`config.mk`:
```
export PLATFORM = asap7
export DESIGN_NAME = nco_sweep_ctrl
export DESIGN_NICKNAME = d
export VERILOG_FILES = /design/src/rtl/nco_pkg.sv /design/src/rtl/nco_dwell_cnt.sv /design/src/rtl/nco_sweep_ctrl.sv
export SDC_FILE = /design/constraint.sdc
export NUM_CORES = 1
export LEC_CHECK = 0
export BUFFER_PORTS_ARGS = -buffer_cell BUFx2_ASAP7_75t_R
export CAP_MARGIN = 20
export CORE_MARGIN = 1.2
export CORE_UTILIZATION = 55
export CORNER = BC
export CTS_BUF_LIST = BUFx2_ASAP7_75t_R
export CTS_CLUSTER_SIZE = 8
export DETAILED_ROUTE_END_ITERATION = 8
export MAX_ROUTING_LAYER = M5
export PLACE_DENSITY = 0.82
export REMOVE_ABC_BUFFERS = 1
export SETUP_SLACK_MARGIN = 30.0
export SYNTH_ARGS = -nofsm -noshare
export SYNTH_HDL_FRONTEND = slang
export SYNTH_SLANG_ARGS = --single-unit
```
`constraint.sdc`:
```
# times in ps, capacitances in fF
create_clock -name clk_top -period 410 [get_ports clk_top]
set_input_delay 82 -clock clk_top [delete_from_list [all_inputs] [get_ports clk_top]]
set_output_delay 82 -clock clk_top [all_outputs]
set_load 5 [all_outputs]
```
`src/rtl/nco_pkg.sv`:
```
// Shared types and width defaults for the NCO sweep controller.
// ST_DOWN exists only when NCO_SWEEP_BIDIR_EN is defined.
package nco_pkg;

  localparam int NCO_FTW_W   = 32;
  localparam int NCO_DWELL_W = 16;

  typedef enum logic [2:0] {
    ST_IDLE  = 3'd0,
    ST_SWEEP = 3'd1,
    ST_LAST  = 3'd2,
`ifdef NCO_SWEEP_BIDIR_EN
    ST_DONE  = 3'd3,
    ST_DOWN  = 3'd4
`else
    ST_DONE  = 3'd3
`endif
  } nco_state_t;

endpackage

```
`src/rtl/nco_dwell_cnt.sv`:
```
// Dwell down-counter: load sets the count, expired flags zero (same-cycle, combinational).
// Latency: load visible next cycle; no backpressure.
module nco_dwell_cnt #(
  parameter int W = 16
) (
  input  logic         clk,
  input  logic         rst_n,
  input  logic         load,
  input  logic [W-1:0] load_val,
  output logic         expired
);

  logic [W-1:0] cnt;

  always_ff @(posedge clk or negedge rst_n) begin
    if (!rst_n) begin
      cnt <= '0;
    end else if (load) begin
      cnt <= load_val;
    end else if (cnt != '0) begin
      cnt <= cnt - 1'b1;
    end
  end

  assign expired = (cnt == '0);

endmodule

```
`src/rtl/nco_sweep_ctrl.sv`:
```
// Linear FTW sweep controller for an NCO; first word 1 cycle after start, no backpressure.
// NCO_SWEEP_BIDIR_EN adds a downward leg (ST_DOWN) back to the start word after the stop word.
module nco_sweep_ctrl
  import nco_pkg::*;
#(
  parameter int FTW_W   = NCO_FTW_W,
  parameter int DWELL_W = NCO_DWELL_W
) (
  input  logic               clk_top,
  input  logic               rst_top,
  input  logic               start,
  input  logic               abort,
  input  logic [FTW_W-1:0]   cfg_start_ftw,
  input  logic [FTW_W-1:0]   cfg_step_ftw,
  input  logic [FTW_W-1:0]   cfg_stop_ftw,
  input  logic [DWELL_W-1:0] cfg_dwell,
  input  logic               cfg_loop,
  output logic [FTW_W-1:0]   nco_ftw,
  output logic               nco_enable,
  output logic               busy,
  output logic               step_strobe,
  output logic               done
);

  nco_state_t         state;
  logic [FTW_W-1:0]   start_q;
  logic [FTW_W-1:0]   step_q;
  logic [FTW_W-1:0]   stop_q;
  logic [DWELL_W-1:0] dwell_q;
  logic               loop_q;

  logic               expired;
  logic               cnt_load;
  logic [DWELL_W-1:0] cnt_val;
  logic [DWELL_W-1:0] dw_in_m1;
  logic [DWELL_W-1:0] dw_q_m1;
  logic               run_st;
  logic               fin;
  logic               single_in;
  logic               single_q;
  logic [FTW_W:0]     up_sum;
  logic               up_hit;

  // A dwell of 0 behaves as 1, so the reload value saturates at zero.
  assign dw_in_m1 = (cfg_dwell == '0) ? '0 : cfg_dwell - 1'b1;
  assign dw_q_m1  = (dwell_q == '0) ? '0 : dwell_q - 1'b1;

  assign single_in = (cfg_stop_ftw <= cfg_start_ftw) || (cfg_step_ftw == '0);
  assign single_q  = (stop_q <= start_q) || (step_q == '0);

  assign up_sum = {1'b0, nco_ftw} + {1'b0, step_q};
  assign up_hit = up_sum[FTW_W] || (up_sum[FTW_W-1:0] >= stop_q);

`ifdef NCO_SWEEP_BIDIR_EN
  logic           down_fin;
  logic [FTW_W:0] dn_dif;
  logic           dn_hit;

  assign dn_dif = {1'b0, nco_ftw} - {1'b0, step_q};
  assign dn_hit = dn_dif[FTW_W] || (dn_dif[FTW_W-1:0] <= start_q);
  assign run_st = (state == ST_SWEEP) || (state == ST_LAST) || (state == ST_DOWN);
  assign fin    = expired && (state == ST_DOWN) && down_fin;
`else
  assign run_st = (state == ST_SWEEP) || (state == ST_LAST);
  assign fin    = expired && (state == ST_LAST);
`endif

  // Reload on every word change, including the looped restart.
  assign cnt_load = !abort &&
                    (((state == ST_IDLE) && start) ||
                     (run_st && expired && !(fin && !loop_q)));
  assign cnt_val  = (state == ST_IDLE) ? dw_in_m1 : dw_q_m1;

  nco_dwell_cnt #(
    .W(DWELL_W)
  ) u_dwell (
    .clk      (clk_top),
    .rst_n    (rst_top),
    .load     (cnt_load),
    .load_val (cnt_val),
    .expired  (expired)
  );

  always_ff @(posedge clk_top or negedge rst_top) begin
    if (!rst_top) begin
      state       <= ST_IDLE;
      nco_ftw     <= '0;
      nco_enable  <= 1'b0;
      busy        <= 1'b0;
      step_strobe <= 1'b0;
      done        <= 1'b0;
      start_q     <= '0;
      step_q      <= '0;
      stop_q      <= '0;
      dwell_q     <= '0;
      loop_q      <= 1'b0;
`ifdef NCO_SWEEP_BIDIR_EN
      down_fin    <= 1'b0;
`endif
    end else begin
      step_strobe <= 1'b0;
      done        <= 1'b0;
      if (abort) begin
        state      <= ST_IDLE;
        nco_enable <= 1'b0;
        busy       <= 1'b0;
      end else if (fin) begin
        done <= 1'b1;
        if (loop_q) begin
          // Restart overlaps the done pulse: no idle gap between sweeps.
          nco_ftw     <= start_q;
          step_strobe <= 1'b1;
          state       <= single_q ? ST_LAST : ST_SWEEP;
`ifdef NCO_SWEEP_BIDIR_EN
          down_fin    <= 1'b0;
`endif
        end else begin
          state      <= ST_DONE;
          nco_enable <= 1'b0;
          busy       <= 1'b0;
        end
      end else begin
        case (state)
          ST_IDLE: begin
            if (start) begin
              start_q     <= cfg_start_ftw;
              step_q      <= cfg_step_ftw;
              stop_q      <= cfg_stop_ftw;
              dwell_q     <= cfg_dwell;
              loop_q      <= cfg_loop;
              nco_ftw     <= cfg_start_ftw;
              nco_enable  <= 1'b1;
              busy        <= 1'b1;
              step_strobe <= 1'b1;
              state       <= single_in ? ST_LAST : ST_SWEEP;
            end
          end
          ST_SWEEP: begin
            if (expired) begin
              step_strobe <= 1'b1;
              if (up_hit) begin
                nco_ftw <= stop_q;
                state   <= ST_LAST;
              end else begin
                nco_ftw <= up_sum[FTW_W-1:0];
              end
            end
          end
`ifdef NCO_SWEEP_BIDIR_EN
          ST_LAST: begin
            if (expired) begin
              step_strobe <= 1'b1;
              state       <= ST_DOWN;
              down_fin    <= dn_hit;
              nco_ftw     <= dn_hit ? start_q : dn_dif[FTW_W-1:0];
            end
          end
          ST_DOWN: begin
            if (expired) begin
              step_strobe <= 1'b1;
              down_fin    <= dn_hit;
              nco_ftw     <= dn_hit ? start_q : dn_dif[FTW_W-1:0];
            end
          end
`else
          ST_LAST: begin
          end
`endif
          ST_DONE: state <= ST_IDLE;
          default: begin
            state      <= ST_IDLE;
            nco_enable <= 1'b0;
            busy       <= 1'b0;
          end
        endcase
      end
    end
  end

endmodule
```
* After elaboration in Yosys (flattened, before gate mapping)
Index checks and enable logic that the tools add are counted.
** Storage, ports and cells
- Word-level logic and storage cells :: 93
- Bits in registers :: 167
- Output and inout bits :: 36
- Input port bits :: 117
** Cells by class
- Bitwise gates (word level) :: 2
- Reductions and logical operators :: 28
- Multiplexer cells :: 33
- Add/subtract/negate cells :: 4
- Order comparisons :: 3
- Equal/unequal tests :: 12
** Operators with widths (count)
- two-way mux 32 bit :: 5
- two-way mux 16 bit :: 5
- <= comparator 32 bit :: 2
- zero test 32 bit :: 2
- case mux 32 bit (2 select lines) :: 1
- zero test 16 bit :: 3
- subtractor 16 x 1 -> 16 bit, second input constant :: 3
- adder 32 x 32 -> 33 bit :: 1
- greater-or-equal comparator 32 bit :: 1
- nonzero test 16 bit :: 1
- two-way mux 3 bit :: 5
- inequality test 3 bit, second input constant :: 4
- inequality test 4 bit, second input constant :: 3
- two-way mux 1 bit :: 11
- case mux 3 bit (3 select lines) :: 1
- AND reduction 4 bit :: 2
- == test 3 x 2 -> 1 bit, second input constant :: 2
- logical AND 1 bit :: 6
- two-way mux 2 bit :: 3
- logical OR 1 bit :: 5
- AND reduction 5 bit :: 1
- case mux 1 bit (2 select lines) :: 2
- == test 3 x 1 -> 1 bit, second input constant :: 1
- zero test 1 bit :: 3
- 8 further kinds :: 9

* Longest topological paths before layout
Gate-level depths: netlist of the first run.
- Word-level depth :: 8
- Gate-level depth with buffers :: 18
- Mapped depth without buffers :: 16

* Hierarchy
From an unflattened synthesis of the first run, not the netlist that was laid out.
** Second synthesis, totals
- Cells, all modules :: 1603
- Area total of the unflattened synthesis :: 214.661 um^2
** Modules (own cells, without submodules)
- nco_sweep_ctrl :: seq. area each 56.862 um^2, area an instance 200.796 um^2, cells an instance 1523, times used 1
- nco_dwell_cnt :: seq. area each 6.065 um^2, area an instance 13.866 um^2, cells an instance 80, times used 1

* Worst setup path before layout of the first run
Ideal clock, no wire load.
- Kind :: register to register
- Start :: reg step_q[0]
- End :: reg nco_ftw[16]
- Period minus slack after synthesis :: 451.4 ps
- Setup time :: 14.6 ps
- Setup slack :: -41.4 ps
- Buffers on the path :: 1
- Data arrival time :: 436.7 ps
- Stages on the path, launching flop included :: 18
- Required time :: 395.4 ps
- Cell sequence :: DFFASRHQNx1 -> OR2x2 -> FAx1 -> INVx1 -> MAJx2 -> MAJx2 -> OA21x2 -> OR4x1 -> NAND2x1 -> XOR2x2 -> XNOR2x2 -> OA211x2 -> AO221x1 -> AOI221x1 -> NOR2x2 -> BUFx3 -> OAI21x1 -> OA21x2
** On the way
- Word-level cells in the longest chain between the ends :: 7
** Ends and longest elaborated chain
- from (decl) :: RTL line nco_sweep_ctrl.sv:27 : logic [FTW_W-1:0] step_q;
- from (signal assigned) :: RTL line nco_sweep_ctrl.sv:127 : step_q <= cfg_step_ftw;
- adder 32 x 32 -> 33 bit * :: RTL line nco_sweep_ctrl.sv:51 : assign up_sum = {1'b0, nco_ftw} + {1'b0, step_q};
- greater-or-equal comparator 32 bit :: RTL line nco_sweep_ctrl.sv:52 : assign up_hit = up_sum[FTW_W] || (up_sum[FTW_W-1:0] >= stop_q);
- logical OR 1 bit :: RTL line nco_sweep_ctrl.sv:52
- two-way mux 32 bit * :: RTL line nco_sweep_ctrl.sv:141 : if (up_hit) begin
- two-way mux 32 bit * :: RTL line nco_sweep_ctrl.sv:139 : if (expired) begin
- case mux 32 bit (2 select lines) * :: RTL line nco_sweep_ctrl.sv:123 : case (state)
- two-way mux 32 bit * :: RTL line nco_sweep_ctrl.sv:107 : end else if (fin) begin
- to (signal assigned) :: RTL line nco_sweep_ctrl.sv:111 : nco_ftw <= start_q;
- to (signal assigned) :: RTL line nco_sweep_ctrl.sv:142 : nco_ftw <= stop_q;
- to (signal assigned) :: RTL line nco_sweep_ctrl.sv:145 : nco_ftw <= up_sum[FTW_W-1:0];
- to (decl) :: RTL line nco_sweep_ctrl.sv:18 : output logic [FTW_W-1:0] nco_ftw,
Every way passes the cells marked *; elsewhere a longest branch is shown, timed or not. The select of a mux whose other input is x is not followed.
A chain may end at the register's enable or synchronous reset.

* Final worst setup path of the first run
- Start :: reg step_q[0]
- End :: reg nco_ftw[4]
The elaborated chain is that of the path after synthesis.

==> impl_metrics.json, run 1 <==
{
  "endpoint_kind": "register",
  "synth_compound_area_share_pct": 29.1,
  "dieWidth_um": 22.0,
  "holdWs_ps": 24.9,
  "timing.final.ws_setup_ps": -25.7,
  "grt_max_degree": 71,
  "hp-class": "in -> reg",
  "ir_worst_vdd_v": 0.00896,
  "worst-path-max-fanout": 7,
  "ctsHoldBuffers": 0,
  "setup-tns-final_ps": -755,
  "cts_buffer_depth": 2,
  "ys.flop_type": "DFFASRHQNx1",
  "die_y_um": 22.0,
  "clk_latency_ps": 69,
  "grt_pass1_wl_um": 8260,
  "status": "finished, violations left",
  "startpoint_type": "register",
  "slew_viol_final": 0,
  "synth_simple_gate_area_share_pct": 20.2,
  "setup-violations-final": 34,
  "dpl.cell_count": 2108,
  "fin_crit_sh_pct": 106,
  "clk_pin_slew_ps": 37,
  "synth_xor_area_share_pct": 10.9,
  "place_congestion": 0.680,
  "synth_comb_area_leader": "compound AO/OA/AOI/OAI gates",
  "tightestPinTransition_ps": 180,
  "yosys.area_share.adder_pct": 3.03,
  "yosysSeqAreaShare_pct": 29.9,
  "netlist_instances": 1627,
  "cp.arrival_ps": 493,
  "layout-drive-gt1-share_pct": 38.7,
  "async_flop_share_pct": 100,
  "dpl.hpwl_um": 4360,
  "cts_tree": "built",
  "grt_overflow": 0,
  "powerDensity_nw_per_um2": 25100,
  "synthTopCellsByCount": "AO21x1 (202), INVx1 (167), DFFASRHQNx1 (166)",
  "dpl_worst_slack_ps": -19.7,
  "path_class": "reg -> reg",
  "drc": 0,
  "coreArea_um2": 374,
  "cap_violations": 0,
  "layout_min_cycle_time_ps": 436,
  "grt_setup_unrepaired": "yes",
  "numClockSinks": 166,
  "synth_area_leaders": "DFFASRHQNx1 (30%), AO21x1 (8.4%), XNOR2x2 (7.2%)",
  "synth_seq_cells": 166,
  "fmaxAchievable_ghz": 2.30,
  "ios": 153,
  "slew_headroom_pct": 43.8,
  "p_leak_nw": 136,
  "synth_area_um2": 210,
  "num_rows": 71,
  "wl_per_cell_um": 2.54,
  "final_nets": 2112,
  "htreeDepth": 4,
  "synth_top_cell_area_share_pct": 29.9,
  "fillCellCount": 1906,
  "wl_um": 5460,
  "cts_inserted_buffers": 17,
  "initial_core_util_pct": 56.3,
  "first_pass_iters": 6,
  "violations": "setup timing",
  "yosysMostFrequentCell": "AO21x1",
  "drt_iter0_drc": 465,
  "clock_skew_ps": 7.20,
  "track_usage_pct": 17.5,
  "hold_viol": 0,
  "root_buffer": "BUFx2",
  "diodes": 0,
  "first_global_vias": 15485,
  "area_growth_pct": 15.1,
  "num_vias": 17315,
  "synth.avg_cell_area_um2": 0.129,
  "ant_nets": 0,
  "critical_path_required_ps": 467,
  "yosysTopAreaCell": "DFFASRHQNx1",
  "ys_types": 42,
  "yosysWarnings": 1,
  "via_per_inst": 8.06,
  "dieArea_um2": 482,
  "portBuffers": 152,
  "fin_cells": 2149
}
layer usage:
metal  wire (µm)  part of all wire [%]  GRT usage (%)  vias up
M1             -                     -              -     6265
M2          1850                    34           32.3     9425
M3          2650                    49           26.7     1486
M4           816                    15           3.77      139
M5           144                   2.6           2.82        0
M6             0                     0              -        0
M7             0                     0              -        -
final timing paths:
kind	start	endpoint	slack [ps]	depth (start not counted)
setup reg to reg	step_q[0]	nco_ftw[4]	-26	19
setup / recovery	step_q[0]	nco_ftw[4]	-26	19
hold reg to reg	busy	busy	53	2
max in group asynchronous	rst_top	stop_q[8]	281	2
min in group asynchronous	rst_top	step_strobe	32	1
hold / removal	cfg_start_ftw[9]	start_q[9]	25	2
sequential cells by signal, summed over array words and instances, names as in the netlist:
signal	flops
nco_ftw	32
dwell_q	16
u_dwell.cnt	16
stop_q	32
loop_q	1
step_q	32
busy	1
done	1
state	2
start_q	32
step_strobe	1
critical path: stages (launching register included):
cell and delay (ps):
DFFASRHQNx1 48, OR2x2 22, FAx1 20, BUFx3 19
XNOR2x1 17, XNOR2x2 28, MAJx2 22, MAJx2 21
MAJx2 20, OA221x2 22, OA222x2 21, OA21x2 17
OR3x1 20, AO221x1 24, AOI221x1 15, BUFx6f 18
NOR2x2 15, BUFx3 24, OAI21x1 11, OA21x2 17
final cells by class:
| cell class | count | area [µm²] | area share, % |
|---|---|---|---|
| tie cells | 166 | 7.26 | 3.00 |
| well taps | 142 | 4.14 | 1.71 |
| repair buffers | 272 | 23.3 | 9.64 |
| inverters | 167 | 7.32 | 3.02 |
| clock inverters | 15 | 2.46 | 1.02 |
| multi-input cells | 1204 | 133 | 55.1 |
| clock buffers | 17 | 1.24 | 0.512 |
| flip-flops and latches | 166 | 62.9 | 26.0 |
layout by cell type (no fill, tap or decap), types with 64 or more instances in the layout:
cell type | synthesis | final
AO21x1 | 202 | 200
AND3x1 | 73 | 72
BUFx3 | 15 | 95
NAND2x1 | 64 | 64
AND2x2 | 103 | 103
DFFASRHQNx1 | 166 | 166
OA21x2 | 85 | 85
BUFx2 | 73 | 168
XNOR2x2 | 95 | 95
TIEHIx1 | 1 | 166
NOR2x1 | 87 | 86
INVx1 | 167 | 166
logic make-up (layout without fill, tap and decap cells):
logic type                 after synthesis  after routing
AOI/OAI and AO/OA                      546            546
and+or+nand+nor                        467            467
buffers and inverters                  256            471
DFF                                    166            166
xor gates and xnor gates               143            143
adders and majority gates               48             48
other                                    1            166
per-stage QoR:
| step | power (mW) | area [µm²] | util (%) |
|---|---|---|---|
| 2_1_floorplan | 4.70 | 211 | - |
| 3_3_place_gp | 5.57 | 237 | 63.5 |
| 3_5_place_dp | 5.61 | 237 | 63.5 |
| 4_1_cts | 6.00 | 242 | 64.7 |
| 5_1_grt | 6.23 | 242 | 64.8 |
| 6_report | 6.07 | 242 | 64.8 |
power by group:
group / internal, mW / switching, mW
clock: 0.0868 / 0.253
combinational: 2.35 / 2.11
sequential: 0.920 / 0.345
total: 3.36 / 2.70
timing repair:
action / in CTS / in global routing
cloned: 0 / 2
endpoints found under the setup margin: 35 / 42
gates resized for setup: 3 / 9
hold endpoints to repair: 0 / 0
pin swaps: 6 / 17
setup buffers: 6 / 1
No activity file was read; power rests on OpenSTA's default activity.
==> run 2, diff against run 1 <==
CELL_PAD_IN_SITES_DETAIL_PLACEMENT = 1   (was default)
CELL_PAD_IN_SITES_GLOBAL_PLACEMENT = 2   (was default)
CORE_MARGIN = default   (was 1.2)
CORE_UTILIZATION = 37   (was 55)
PLACE_DENSITY = 0.83   (was 0.82)
SETUP_SLACK_MARGIN = default   (was 30.0)
==> run 2 against run 1 <==
Against the previous run: the run still ends with setup timing unresolved; sequential share of layout area down 0.11 points; fmax decreased by 1.5%; routed wire length up 13%; worst hold slack worse by 3.5 ps; design area is 0.44% higher; worst setup slack worse by 6.5 ps; total power is 1.6% higher; via count is 0.94% lower; highest routed layer unchanged.
==> impl_metrics.json, run 2 (synthesis results as in run 1) <==
{
  "status": "finished, violations left",
  "violations": "setup timing",
  "cpPeakStageDelay_ps": 48,
  "fin_crit_sh_pct": 108,
  "drc": 0,
  "area_growth_pct": 15.6,
  "crit_chain": "OR2x2 > FAx1 > BUFx3 > AO21x1 > OA22x2 > MAJx2 > MAJx2 > MAJx2 > OA221x2 > OA222x2 > OA21x2 > OR3x1 > AO221x1 > AOI221x1 > BUFx6f > OAI21x1 > BUFx6f > AO221x1 > AOI21x1",
  "layout-drive-gt1-share_pct": 39.1,
  "reg2reg_from": "step_q[0]",
  "power.internal_mw": 3.42,
  "cts_buffer_depth": 2,
  "powerDensity_nw_per_um2": 25300,
  "ir_worst_vdd_v": 0.00747,
  "tightestPinTransition_ps": 198,
  "cp_common_cell": "MAJx2",
  "p_sw_mw": 2.74,
  "track_usage_pct": 14.5,
  "endpoint_kind": "register",
  "grt_max_degree": 59,
  "first_global_vias": 15622,
  "final_nets": 2133,
  "cp.depth": 19,
  "hp-class": "in -> reg",
  "hold_viol": 0,
  "startpoint": "step_q[0]",
  "first_pass_iters": 4,
  "wl_per_cell_um": 2.81,
  "final_common_cell": "AO21x1",
  "initial_core_util_pct": 37.7,
  "portBuffers": 152,
  "via_per_inst": 7.79,
  "wl_um": 6180,
  "fmaxAchievable_ghz": 2.26,
  "pwr-share-clk_pct": 5.2,
  "cap_violations": 0,
  "grt_setup_unrepaired": "yes",
  "grt_overflow": 0,
  "p_comb_share_pct": 74.1,
  "r2r_end": "nco_ftw[9]",
  "setup-violations-final": 34,
  "htreeDepth": 4,
  "grt_pass1_wl_um": 9210,
  "numClockSinks": 166,
  "die_y_um": 25.8,
  "p_leak_nw": 137,
  "cts_inserted_buffers": 17,
  "postLayoutCoreUtil_pct": 43.6,
  "stdcell_area_um2": 243,
  "worst-path-max-fanout": 10,
  "dpl.hpwl_um": 4960,
  "slew_viol_final": 0,
  "power_frac_seq_pct": 20.6,
  "clock_skew_ps": 6.70,
  "dieArea_um2": 668,
  "clk_pin_slew_ps": 35,
  "diodes": 0,
  "critical_path_required_ps": 465,
  "clk_latency_ps": 71,
  "drt_iter0_drc": 402,
  "hp-start": "cfg_start_ftw[5]",
  "ios": 153,
  "slew_headroom_pct": 38.0,
  "place_congestion": 0.676,
  "fillCellCount": 3664,
  "finalPower_mw": 6.16,
  "cp.arrival_ps": 497,
  "layout_min_cycle_time_ps": 442,
  "r2r_slack_ps": -32,
  "crit_path_end": "nco_ftw[9]",
  "path_class": "reg -> reg",
  "place_area_um2": 240,
  "ant_nets": 0,
  "final_cell_mix": "AO21x1 (201), BUFx2 (171), INVx1 (167)",
  "dpl_worst_slack_ps": -42.5,
  "holdWs_ps": 21.4,
  "num_vias": 17152,
  "num_rows": 87,
  "slowest_stage": "DFFASRHQNx1",
  "startpoint_type": "register",
  "timing.final.ws_setup_ps": -32.2,
  "ctsHoldBuffers": 0,
  "root_buffer": "BUFx2",
  "dieWidth_um": 25.8,
  "cts_tree": "built",
  "coreArea_um2": 558,
  "rr_worst_depth": 19,
  "switching_share_pct": 44.5,
  "cpLargestDelayFamily": "compound AO/OA/AOI/OAI gates",
  "path_buf_inv": 3
}
[run 2: per-stage QoR]
stage / setup TNS, ps / instances
2_1_floorplan: -23707 / 1703
3_3_place_gp: -967 / 2164
3_5_place_dp: -1237 / 2164
4_1_cts: -827 / 2199
5_1_grt: -1268 / 2201
6_report: -952 / 2201
[run 2: routing by layer]
layer  vias up  wire length (µm)  track usage (%)
M7           -                 0                -
M6           0                 0                -
M5           0               128             2.18
M4         131               602             3.46
M3         918              2940             21.9
M2        9796              2510             26.8
M1        6307                 -                -
[run 2: worst min-delay path by stage]
stage | end | slack (ps) | depth (start not counted)
2_1_floorplan | busy | 47 | 2
3_3_place_gp | busy | 53 | 2
3_5_place_dp | busy | 53 | 2
4_1_cts | step_q[16] | 15 | 2
5_1_grt | start_q[5] | 9 | 2
6_report | start_q[5] | 21 | 2
[run 2: what timing repair did]
item | 4_1_cts | 5_1_grt
setup buffers | 4 | 2
resized for setup | 4 | 0
pin swaps | 4 | 1
setup endpoints to repair | 34 | 34
hold endpoints to repair | 0 | 0
[run 2: area by class of cell]
cell class / instances / area [µm²] / share of cell area, %
multi-input cells: 1204 / 133 / 54.8
flip-flops and latches: 166 / 62.9 / 25.9
repair buffers: 293 / 24.8 / 10.2
inverters: 167 / 7.30 / 3.00
tie cells: 166 / 7.26 / 2.99
well taps: 174 / 5.07 / 2.09
clock buffers: 20 / 1.46 / 0.600
clock inverters: 11 / 0.933 / 0.384
[run 2: power groups by stage]
stage / sequential (mW) / clock (mW) / combinational (mW)
floorplan: 1.29 / 0 / 3.41
global placement: 1.28 / 0 / 4.43
detailed placement: 1.28 / 0 / 4.46
CTS: 1.27 / 0.327 / 4.54
global route: 1.29 / 0.349 / 4.71
finish: 1.27 / 0.323 / 4.57
==> run 3, diff against run 2 <==
CORE_UTILIZATION = 44   (was 37)
PLACE_DENSITY = 0.92   (was 0.83)
clock period = 545 ps   (was 410 ps; I/O delays follow)
==> run 3 against run 2 <==
Against the previous run: fmax shrank 11%; clock power shrank 22%; the flow now finishes without violations; non-clock buffer count shrank 120; largest cell class unchanged; die area shrank 15%; sequential cell count is the same; via count shrank 1.9%; sequential share of layout area grew 1.3 points; design area shrank 4.7%; sequential power shrank 19%; clock skew grew 0.21 ps; total power shrank 31%; register-to-register slack gained 80 ps.
==> impl_metrics.json, run 3 (synthesis results as in run 1) <==
{
  "status": "finished clean",
  "dpl.hpwl_um": 4630,
  "track_usage_pct": 16.4,
  "dieWidth_um": 23.9,
  "die_y_um": 23.9,
  "fin_cells": 2068,
  "hp-class": "in -> async",
  "drc": 0,
  "grt_max_degree": 69,
  "timing.final.ws_setup_ps": 48.3,
  "layout-drive-gt1-share_pct": 35.3,
  "ant_nets": 0,
  "cap_violations": 0,
  "grt_setup_unrepaired": "no",
  "grt_pass1_wl_um": 8850,
  "coreArea_um2": 471,
  "stdcell_area_um2": 232,
  "wl_per_cell_um": 2.86,
  "fillCellCount": 3241,
  "cts_inserted_buffers": 17,
  "holdWs_ps": 36.4,
  "m2_length_um": 2290,
  "reg2reg_from": "step_q[0]",
  "final_common_cell": "AO21x1",
  "slew_headroom_pct": 39.9,
  "portBuffers": 152,
  "finalPower_mw": 4.26,
  "drt_iter0_drc": 357,
  "cts_buffer_depth": 2,
  "clk_latency_ps": 72,
  "setup-tns-final_ps": 0,
  "diodes": 0,
  "ir_worst_vdd_v": 0.00651,
  "worst-path-max-fanout": 24,
  "final_nets": 2013,
  "dieArea_um2": 569,
  "tightestPinTransition_ps": 192,
  "clock_skew_ps": 6.91,
  "num_vias": 16823,
  "num_rows": 80,
  "dpl.cell_count": 2036,
  "wl_m4_um": 612,
  "cp.arrival_ps": 556,
  "via_per_inst": 8.13,
  "place_congestion": 0.729,
  "fin_crit_sh_pct": 91.1,
  "cts_tree": "built",
  "rr_worst_depth": 17,
  "ios": 153,
  "htreeDepth": 4,
  "first_global_vias": 15510,
  "numClockSinks": 166,
  "initial_core_util_pct": 44.6,
  "r2r_slack_ps": 48,
  "layout_min_cycle_time_ps": 497,
  "cts_setup_buffers": 0,
  "root_buffer": "BUFx2",
  "final_cell_mix": "AO21x1 (201), BUFx2 (169), INVx1 (167)",
  "area_growth_pct": 10.1,
  "path_class": "reg -> reg",
  "powerDensity_nw_per_um2": 18400,
  "setup-violations-final": 0,
  "clk_pin_slew_ps": 34,
  "hold_viol": 0,
  "critical_path_required_ps": 604,
  "wl_um": 5910,
  "cts_resized": 0,
  "grt_overflow": 0,
  "place_area_um2": 229,
  "slew_viol_final": 0,
  "postLayoutCoreUtil_pct": 49.1,
  "startpoint_type": "register",
  "dpl_worst_slack_ps": 59.3,
  "m3_length_um": 2850,
  "r2r_end": "nco_ftw[24]",
  "endpoint_kind": "register",
  "first_pass_iters": 6,
  "fmaxAchievable_ghz": 2.01,
  "ctsHoldBuffers": 0,
  "p_leak_nw": 126,
  "multi_input_area_um2": 133,
  "register_area_um2": 62.9
}
run 3: area by class of cell:
cell class              instances  area share, %
repair buffers                173           5.68
multi-input cells            1204           57.6
clock buffers                  18          0.567
inverters                     167           3.15
flip-flops and latches        166           27.2
clock inverters                14          0.711
well taps                     160           2.01
tie cells                     166           3.14
run 3: worst max path at each step:
stage / from / end
2_1_floorplan: u_dwell.cnt[1] / nco_ftw[1]
3_5_place_dp: step_q[0] / nco_ftw[1]
4_1_cts: step_q[0] / nco_ftw[28]
6_report: step_q[0] / nco_ftw[24]
3_3_place_gp: step_q[0] / nco_ftw[1]
5_1_grt: step_q[0] / nco_ftw[1]
run 3: report_power, final:
group	leakage [nW]	switching, mW	internal, mW
clock	1.69	0.187	0.0639
combinational	105	1.47	1.51
sequential	19.1	0.337	0.692
run 3: per-layer routing:
metal / part of all wire [%] / global-route usage [%] / vias to the layer above
M6: 0 / - / 0
M7: 0 / - / -
M5: 2.6 / 2.81 / 0
M1: - / - / 6066
M4: 10 / 3.19 / 146
M2: 39 / 30.5 / 9519
M3: 48 / 25.1 / 1092
run 3: critical path: stages (launching register included):
cell         delay [ps]
DFFASRHQNx1          59
OR2x2                25
FAx1                 56
AO21x1               25
OA22x2               20
MAJx2                21
MAJx2                21
MAJx2                20
OA221x2              22
OA222x2              21
OA21x2               17
OR3x1                21
AO221x1              23
AOI221x1             31
NOR2x2               14
BUFx3                38
OAI21x1              20
OA21x2               20
